File: src/rtl/mem_access_unit_pkg.sv
// Shared definitions for the MEM stage: memory-op codes, FSM state encoding
// and small op-classification helpers used by the access unit and aligner.
// Optional feature macro used by this slice: BUS_TIMEOUT_EN.
package mem_access_unit_pkg;

  localparam int MEMOP_W = 4;

  typedef enum logic [MEMOP_W-1:0] {
    MEMOP_NONE = 4'd0,
    MEMOP_LW   = 4'd1,
    MEMOP_LH   = 4'd2,
    MEMOP_LHU  = 4'd3,
    MEMOP_LB   = 4'd4,
    MEMOP_LBU  = 4'd5,
    MEMOP_SW   = 4'd6,
    MEMOP_SH   = 4'd7,
    MEMOP_SB   = 4'd8
  } memop_t;

  typedef enum logic {
    S_IDLE = 1'b0,
    S_WAIT = 1'b1
  } mau_state_t;

  function automatic logic is_load_op(input logic [MEMOP_W-1:0] op);
    return (op == MEMOP_LW) || (op == MEMOP_LH) || (op == MEMOP_LHU) ||
           (op == MEMOP_LB) || (op == MEMOP_LBU);
  endfunction

  function automatic logic is_store_op(input logic [MEMOP_W-1:0] op);
    return (op == MEMOP_SW) || (op == MEMOP_SH) || (op == MEMOP_SB);
  endfunction

endpackage

File: src/rtl/mem_access_unit_load_align.sv
// Load aligner: picks the addressed byte/half of the bus read word and
// sign- or zero-extends it according to the load op. Purely combinational.
// LW and non-load ops pass the word through unchanged.
module mem_access_unit_load_align
  import mem_access_unit_pkg::*;
(
  input  logic [MEMOP_W-1:0] op,
  input  logic [1:0]         addr_lo,
  input  logic [31:0]        rdata,
  output logic [31:0]        result
);

  logic [7:0]  sel_byte;
  logic [15:0] sel_half;

  // Lane select from the low address bits, then extend by op.
  always_comb begin
    sel_byte = rdata[8*addr_lo +: 8];
    sel_half = addr_lo[1] ? rdata[31:16] : rdata[15:0];
    result   = rdata;
    case (op)
      MEMOP_LB:  result = {{24{sel_byte[7]}}, sel_byte};
      MEMOP_LBU: result = {24'h0, sel_byte};
      MEMOP_LH:  result = {{16{sel_half[15]}}, sel_half};
      MEMOP_LHU: result = {16'h0, sel_half};
      default:   result = rdata;
    endcase
  end

endmodule

File: src/rtl/mem_access_unit.sv
// MEM stage: turns the EX->MEM op into a req/ack data-bus access, aligns
// load data, loads the MEM->WB register and drives the MEM forward pair.
// stall is raised while an aligned access waits for ack. With BUS_TIMEOUT_EN
// defined, a WAIT lasting TIMEOUT_CYCLES stalled cycles is aborted.
module mem_access_unit
  import mem_access_unit_pkg::*;
#(
  parameter int TIMEOUT_CYCLES = 16
) (
  input  logic               clk,
  input  logic               reset,
  input  logic [MEMOP_W-1:0] mem_op_i,
  input  logic [31:0]        addr_i,
  input  logic [31:0]        wdata_i,
  input  logic [31:0]        pc_i,
  input  logic [4:0]         reg_waddr_i,
  input  logic [31:0]        reg_wdata_i,
  output logic               bus_req_o,
  output logic               bus_we_o,
  output logic [31:0]        bus_addr_o,
  output logic [3:0]         bus_be_o,
  output logic [31:0]        bus_wdata_o,
  input  logic               bus_ack_i,
  input  logic [31:0]        bus_rdata_i,
  output logic               stall_o,
  output logic [4:0]         fwd_addr_o,
  output logic [31:0]        fwd_data_o,
  output logic               wb_valid_o,
  output logic [31:0]        wb_pc_o,
  output logic [4:0]         wb_waddr_o,
  output logic [31:0]        wb_wdata_o,
  output logic               addr_err_o,
  output logic               bus_err_o
);

  // The abort path compares against TIMEOUT_CYCLES-1, so it needs >= 2.
  if (TIMEOUT_CYCLES < 2) begin : g_bad_timeout
    $error("TIMEOUT_CYCLES must be at least 2");
  end

  mau_state_t  state;
  logic        is_mem;
  logic        is_load;
  logic        is_store;
  logic        misaligned;
  logic        abort;
  logic [31:0] load_word;

  assign is_mem   = (mem_op_i != MEMOP_NONE);
  assign is_load  = is_load_op(mem_op_i);
  assign is_store = is_store_op(mem_op_i);

  // Alignment check: words need addr[1:0]==0, halves need addr[0]==0.
  always_comb begin
    misaligned = 1'b0;
    case (mem_op_i)
      MEMOP_LW, MEMOP_SW:            misaligned = (addr_i[1:0] != 2'b00);
      MEMOP_LH, MEMOP_LHU, MEMOP_SH: misaligned = addr_i[0];
      default:                       misaligned = 1'b0;
    endcase
  end

`ifdef BUS_TIMEOUT_EN
  localparam int CNT_W = $clog2(TIMEOUT_CYCLES + 1);
  localparam logic [CNT_W-1:0] CNT_LAST = CNT_W'(TIMEOUT_CYCLES - 1);
  logic [CNT_W-1:0] wait_cnt;

  // Entry cycle plus TIMEOUT_CYCLES-1 WAIT cycles have stalled; give up.
  assign abort = (state == S_WAIT) && !bus_ack_i && (wait_cnt == CNT_LAST);
`else
  assign abort = 1'b0;
`endif

  // Request is combinational so a same-cycle ack costs no stall; reset and
  // abort both drop it immediately.
  assign bus_req_o  = !reset && is_mem && !misaligned && !abort;
  assign stall_o    = bus_req_o && !bus_ack_i;
  assign bus_we_o   = bus_req_o && is_store;
  assign bus_addr_o = {addr_i[31:2], 2'b00};

  // Byte enables and store lane replication.
  always_comb begin
    bus_be_o    = 4'b0000;
    bus_wdata_o = wdata_i;
    case (mem_op_i)
      MEMOP_SB: begin
        bus_be_o    = 4'b0001 << addr_i[1:0];
        bus_wdata_o = {4{wdata_i[7:0]}};
      end
      MEMOP_SH: begin
        bus_be_o    = addr_i[1] ? 4'b1100 : 4'b0011;
        bus_wdata_o = {2{wdata_i[15:0]}};
      end
      MEMOP_SW, MEMOP_LW, MEMOP_LH, MEMOP_LHU, MEMOP_LB, MEMOP_LBU:
        bus_be_o = 4'b1111;
      default: bus_be_o = 4'b0000;
    endcase
  end

  // Load data is not ready for forwarding until it reaches WB.
  assign fwd_addr_o = is_load ? 5'd0 : reg_waddr_i;
  assign fwd_data_o = reg_wdata_i;

  mem_access_unit_load_align u_load_align (
    .op      (mem_op_i),
    .addr_lo (addr_i[1:0]),
    .rdata   (bus_rdata_i),
    .result  (load_word)
  );

  // Bus FSM, timeout counter, error pulses and the MEM->WB register.
  always_ff @(posedge clk) begin
    if (reset) begin
      state      <= S_IDLE;
      wb_valid_o <= 1'b0;
      wb_pc_o    <= '0;
      wb_waddr_o <= '0;
      wb_wdata_o <= '0;
      addr_err_o <= 1'b0;
      bus_err_o  <= 1'b0;
`ifdef BUS_TIMEOUT_EN
      wait_cnt   <= '0;
`endif
    end else begin
      addr_err_o <= misaligned;
      bus_err_o  <= abort;

      case (state)
        S_IDLE: begin
          if (stall_o) begin
            state <= S_WAIT;
`ifdef BUS_TIMEOUT_EN
            wait_cnt <= '0;
`endif
          end
        end
        S_WAIT: begin
          if (bus_ack_i || abort) begin
            state <= S_IDLE;
          end
`ifdef BUS_TIMEOUT_EN
          else begin
            wait_cnt <= wait_cnt + 1'b1;
          end
`endif
        end
        default: state <= S_IDLE;
      endcase

      if (!stall_o) begin
        wb_valid_o <= is_mem || (reg_waddr_i != 5'd0);
        wb_pc_o    <= pc_i;
        wb_waddr_o <= (misaligned || abort) ? 5'd0 : reg_waddr_i;
        wb_wdata_o <= is_load ? load_word : reg_wdata_i;
      end else begin
        wb_valid_o <= 1'b0;
        wb_waddr_o <= 5'd0;
      end
    end
  end

endmodule

File: config.mk
export PLATFORM = asap7
export DESIGN_NAME = mem_access_unit
export DESIGN_NICKNAME = d
export VERILOG_FILES = /design/src/rtl/mem_access_unit_pkg.sv /design/src/rtl/mem_access_unit_load_align.sv /design/src/rtl/mem_access_unit.sv
export SDC_FILE = /design/constraint.sdc
export NUM_CORES = 1
export LEC_CHECK = 0
export ABC_AREA = 1
export BUFFER_PORTS_ARGS = -buffer_cell BUFx2_ASAP7_75t_R
export CAP_MARGIN = 20
export CORE_ASPECT_RATIO = 1.1
export CORE_MARGIN = 1.2
export CORE_UTILIZATION = 52
export CORNER = BC
export CTS_CLUSTER_SIZE = 40
export DETAILED_ROUTE_END_ITERATION = 7
export PLACE_DENSITY = 0.95
export SLEW_MARGIN = 20
export SYNTH_ARGS = -nofsm -noshare
export SYNTH_HDL_FRONTEND = slang
export SYNTH_SLANG_ARGS = --single-unit
File: constraint.sdc
# times in ps, capacitances in fF
create_clock -name clk -period 260 [get_ports clk]
set_input_delay 13 -clock clk [delete_from_list [all_inputs] [get_ports clk]]
set_output_delay 13 -clock clk [all_outputs]
set_load 0.5 [all_outputs]
### After elaboration in Yosys (flattened, before gate mapping)

Index checks and enable logic that the tools add are counted.

* add/sub/neg operators: 0
* $mul: 0
* divide/modulo/power cells: 0
* magnitude comparators: 0
* eq/ne operators: 8
* shift operators: 2
* muxes and demuxes: 8
* bitwise logic cells: 0
* reductions and logical operators: 22

Operator list (number)
* 32-bit one-hot mux with 4 select lines: 1
* 32-bit one-hot mux with 2 select lines: 1
* 32-bit two-way mux: 1
* 32-bit by 6-bit indexed part select with 8-bit output: 1
* 4-bit by 3-bit == test with 1-bit output, second input constant: 4
* 16-bit two-way mux: 1
* 4-bit one-hot mux with 3 select lines: 1
* 4-bit by 2-bit == test with 1-bit output, second input constant: 2
* 1-bit logical OR: 7
* 3-bit OR reduction: 2
* 6-bit OR reduction: 1
* 5-bit two-way mux: 1
* 5-bit nonzero test: 1
* 4-bit by 1-bit == test with 1-bit output, second input constant: 1
* 4-bit == test, second input constant: 1
* 1-bit logical AND: 4
* 4-bit two-way mux: 1
* 4-bit nonzero test: 1
* 2-bit OR reduction: 2
* 1-bit by 2-bit left shift with 4-bit output, first input constant: 1
* 1-bit zero test: 3
* 1-bit one-hot mux with 2 select lines: 1
* 2-bit nonzero test: 1

* flip-flop bits (word level): 71
* latch bits: 0
* RAM bits: 0
* bits in read-only memories: 0
* input port bits: 172
* output and inout port bits: 180
* logic and storage cells: 45
* memories kept: 0

### Depth between registers and ports, before layout

* depth in word-level cells: 7
* gate-level depth with buffers: 10
* mapped depth without buffers: 9

### Modules after synthesis

From an unflattened synthesis, not the netlist that was laid out.

* cells, all modules: 848
* area, all modules: 99.144 sq um

Modules (own cells, without submodules)
* mem_access_unit: instances 1, cells each 665, area each 80.890 sq um, seq. area each 20.704 sq um
* mem_access_unit_load_align: instances 1, cells each 183, area each 18.254 sq um, seq. area each 0.000 sq um

### Worst setup path after synthesis

Ideal clock, no wire load.

* path kind: input to register
* from: input mem_op_i[1]
* to: register wb_wdata_o[22]
* setup time: 13.9 ps
* arrival: 167.8 ps
* data required time: 246.1 ps
* slack: 78.4 ps
* cell stages on the path: 10
* path buffers: 2
* cell sequence: BUFx3 -> INVx1 -> NAND3x1 -> NAND2x1 -> INVx2 -> BUFx3 -> OAI21x1 -> AOI21x1 -> NAND2x1 -> AOI21x1

* cells in the longest elaborated chain, start to end: 6
* elaborated cells on any way between the ends: 21
* classes of those cells: 7 x eq/ne; 3 x mux; 11 x reduce/logical

RTL lines
* from (decl): line mem_access_unit.sv:12 `input logic [MEMOP_W-1:0] mem_op_i,`
* 4-bit by 2-bit == test with 1-bit output (tied with other cells): line mem_access_unit_pkg.sv:26, mem_access_unit_load_align.sv:21, mem_access_unit.sv:56
* 3-bit OR reduction (tied with other cells): line mem_access_unit.sv:56 `case (mem_op_i)`
* 1-bit one-hot mux with 2 select lines / 1-bit logical OR (equally long branches): line mem_access_unit.sv:56, mem_access_unit_pkg.sv:26
* 1-bit zero test / 1-bit logical OR (equally long branches): line mem_access_unit.sv:76, mem_access_unit_pkg.sv:26
* 1-bit logical AND / 1-bit logical OR (equally long branches): line mem_access_unit.sv:76, mem_access_unit_pkg.sv:27
* 1-bit logical AND / 32-bit two-way mux (equally long branches): line mem_access_unit.sv:77, mem_access_unit.sv:154
* to (signal assigned): line mem_access_unit.sv:154 `wb_wdata_o <= is_load ? load_word : reg_wdata_i;`
* to (decl): line mem_access_unit.sv:31 `output logic [31:0] wb_wdata_o,`

Parallel ways exist; a longest one is shown, timed or not.
A chain may end at the register's enable or synchronous reset.

### Worst setup path after layout

* from: input mem_op_i[0]
* to: output stall_o

* cells in the longest elaborated chain, start to end: 6
* elaborated cells on any way between the ends: 13
* classes of those cells: 5 x eq/ne; 1 x mux; 7 x reduce/logical

RTL lines
* 4-bit by 2-bit == test with 1-bit output (tied with other cells): line mem_access_unit.sv:56
* 3-bit OR reduction / 2-bit OR reduction (equally long branches): line mem_access_unit.sv:56
* 1-bit one-hot mux with 2 select lines: line mem_access_unit.sv:56
* 1-bit zero test: line mem_access_unit.sv:76 `assign bus_req_o = !reset && is_mem && !misaligned && !abort;`
* 1-bit logical AND (*): line mem_access_unit.sv:76
* 1-bit logical AND (*): line mem_access_unit.sv:77 `assign stall_o = bus_req_o && !bus_ack_i;`
* to (decl): line mem_access_unit.sv:25 `output logic stall_o,`

Mark *: on every way between the ends. The rest lies on a longest branch, timed or not.

==> run_results.csv <==
group,metric,value,unit
sta,worst_slack,31.7,ps
power_and_ir_drop,power_leakage,67.0,nW
power_and_ir_drop,p_switching,0.475,mW
sta,setup_viol,0,
yosys,synthCells,787,
min_path,hp-class,"input port to register",
placed_design,dp_hpwl,1890,um
grt,grt_util_all_layers,13.2,%
floorplanning,dieArea,240,um2
grt,overflow,0,
setup_path,crit_path_max_fanout,25,
clock_network,hold_buffers,153,
sta,fin_hold_ws,1.29,ps
yosys,ys_seq_area_share,23.3,%
clock_network,root_buffer,"BUFx4",
clock_network,clock_sinks,71,
yosys,synth.distinct_cells,24,
layout,area_growth,33.4,%
detailed_routing,first_pass_iters,4,
sta,tightest_slew,194,ps
clock_network,cts_resized,0,
power_and_ir_drop,switching_share,34.2,%
clock_network,numCtsBuffers,9,
layout,final_core_util,70.8,%
power_and_ir_drop,intPower,0.914,mW
clock_network,clkLatencyLatePin,47,ps
clock_network,clk_path_buf_depth,2,
detailed_routing,wl,2660,um
placed_design,portBuffers,288,
power_and_ir_drop,power_frac_seq,32.8,%
yosys,ys_seq_elements,71,
yosys,yosysWarnings,1,
sta,finalSetupTns,0,ps
sta,drv_slew,0,
sta,fmax,4380,MHz
run_status,status,"complete, no violations",
yosys,synth.top_cell.area_share,23.3,%
setup_path,startpoint_type,"input port",
yosys,synth_area_leaders,"DFFHQNx1, AOI21x1, NAND3x1",
sta,clock_skew,0,ps
setup_path,crit_type,"input port to output port",
floorplanning,row_count,50,
detailed_routing,routed_via_density,6.72,
yosys,syn_area_per_cell,0.113,um2
grt,grt_pass1_vias,8122,
setup_path,required,247,ps
clock_network,clk_pin_slew,18,ps
detailed_routing,dr_total_vias,8294,
layout,drive_above_1_share,44.9,%
clock_network,cts_tree,"done",
grt,grt_max_degree,67,
sta,post-route-period-util,87.8,%
floorplanning,floorplan.initialDensity,53.1,%
sta,rsz0062_at_grt,"no",
layout,postLayoutCellArea,119,um2
placed_design,placed_area,105,um2
floorplanning,ios,352,
floorplanning,die_y,16.1,um
detailed_routing,postRouteAntennaNets,0,
layout,diodes,0,
power_and_ir_drop,ir_worst_vdd,4.43,mV
grt,grt_pass1_wl,4110,um
detailed_routing,drtIter0Drc,132,
floorplanning,coreArea,168,um2
layout,layout.nets,1302,
clock_network,cts-htree-levels,3,
floorplanning,die-width,14.9,um
detailed_routing,drcViolationCount,0,
power_and_ir_drop,power_frac_clock,28.7,%
placed_design,routabilityCongestion,0.565,
power_and_ir_drop,combPwrFrac,38.5,%
sta,relSlewSlack,39.5,%
sta,finalHoldViolations,0,
yosys,syn-cell-area,89.0,um2
yosys,yosys.area.top_type,"DFFHQNx1",
layout,finalNonFillerCells,1235,
placed_design,place_ws,34.6,ps
setup_path,endpoint_kind,"output port",
setup_path,crit_arrival,215,ps
clock_network,cts_setup_buffers,0,
detailed_routing,routedWlPerCell,2.16,um
placed_design,dpl.cell_count,1065,
job,cap_viol_max_count,0,
power_and_ir_drop,finalPower,1.39,mW
sta,min_period,228,ps
power_and_ir_drop,pwr_density_cell,11700,mW/mm2
## flip-flops by register name, summed over array words and instances (netlist names)
signal and cells:
wb_wdata_o 32, wb_waddr_o 5, addr_err_o 1, wb_valid_o 1, wb_pc_o 32
## kinds of logic (layout without fill, tap and decap cells)
| group | after synthesis | in the layout | share of synthesized area [%] |
|---|---|---|---|
| simple gates | 260 | 260 | 32.6 |
| buf+inv | 237 | 583 | 16.7 |
| other cells | 1 | 3 | 0.0492 |
| flops | 71 | 71 | 23.3 |
| compound gates | 218 | 218 | 27.3 |
## power by group through the flow
stage / clock network (mW) / logic, mW / registers [mW]
2_1_floorplan: 0 / 0.336 / 0.470
3_5_place_dp: 0 / 0.467 / 0.470
3_3_place_gp: 0 / 0.462 / 0.470
4_1_cts: 0.394 / 0.526 / 0.456
6_report: 0.398 / 0.535 / 0.456
5_1_grt: 0.407 / 0.556 / 0.457
## path summary, 6_finish.rpt
path                            slack [ps]  cells after the start                     start                     endpoint
worst max register to register         172                      3  wb_pc_o[20]$_SDFFE_PP0N_     wb_pc_o[20]$_SDFFE_PP0N_
worst max-delay path                    32                      8               mem_op_i[0]                      stall_o
worst min-delay path                     1                      5           bus_rdata_i[23]  wb_wdata_o[23]$_SDFFE_PP0N_
worst min register to register          52                      3  wb_pc_o[28]$_SDFFE_PP0N_     wb_pc_o[28]$_SDFFE_PP0N_
## layer usage
metal / vias up / global-route usage, % / wire length [um] / part of all wire (%)
M1: 3133 / - / - / -
M2: 4169 / 24.4 / 783 / 29
M3: 730 / 27.8 / 1300 / 49
M4: 236 / 5.95 / 365 / 14
M5: 22 / 6.19 / 204 / 7.7
M6: 4 / 0.284 / 4 / 0.15
M7: - / 0.166 / 4 / 0.15
## synthesized netlist by cell type (all sizes together)
master	number
AOI211	1
OAI21	60
NAND3	68
AND2	22
BUF	129
AND5	1
AOI21	108
AO21	40
INV	108
DFFHQN	71
AO32	8
AND3	8
TIELO	1
NOR3	12
OA21	1
NAND2	67
NOR2	82
## area by class of cell
cell class | count | area (um2)
Multi-Input combinational cell | 478 | 53.5
Fill cell | 739 | 49.0
Timing Repair Buffer | 459 | 34.1
Sequential cell | 71 | 20.7
Inverter | 108 | 4.80
Tap cell | 100 | 2.92
Clock buffer | 13 | 2.10
Clock inverter | 3 | 0.510
Tie cell | 3 | 0.131
## worst max-delay path, stage by stage
cell     delay (ps)
BUFx2            27
AND2x2           24
NAND2x1          18
AOI21x1          18
AOI21x1          29
NAND3x2          45
INVx2            19
BUFx2            17
## layout by cell type (no fill, tap or decap), drive strengths merged
cell,count
NOR2,82
OA21,1
AND5,1
INV,110
AO21,40
DFFHQN,71
AND3,8
AOI21,108
CKINVDC,1
NOR3,12
AO32,8
BUF,472
NAND3,68
AND2,22
OAI21,60
NAND2,67
TIELO,3
AOI211,1
No activity file was read; power rests on OpenSTA's default activity.
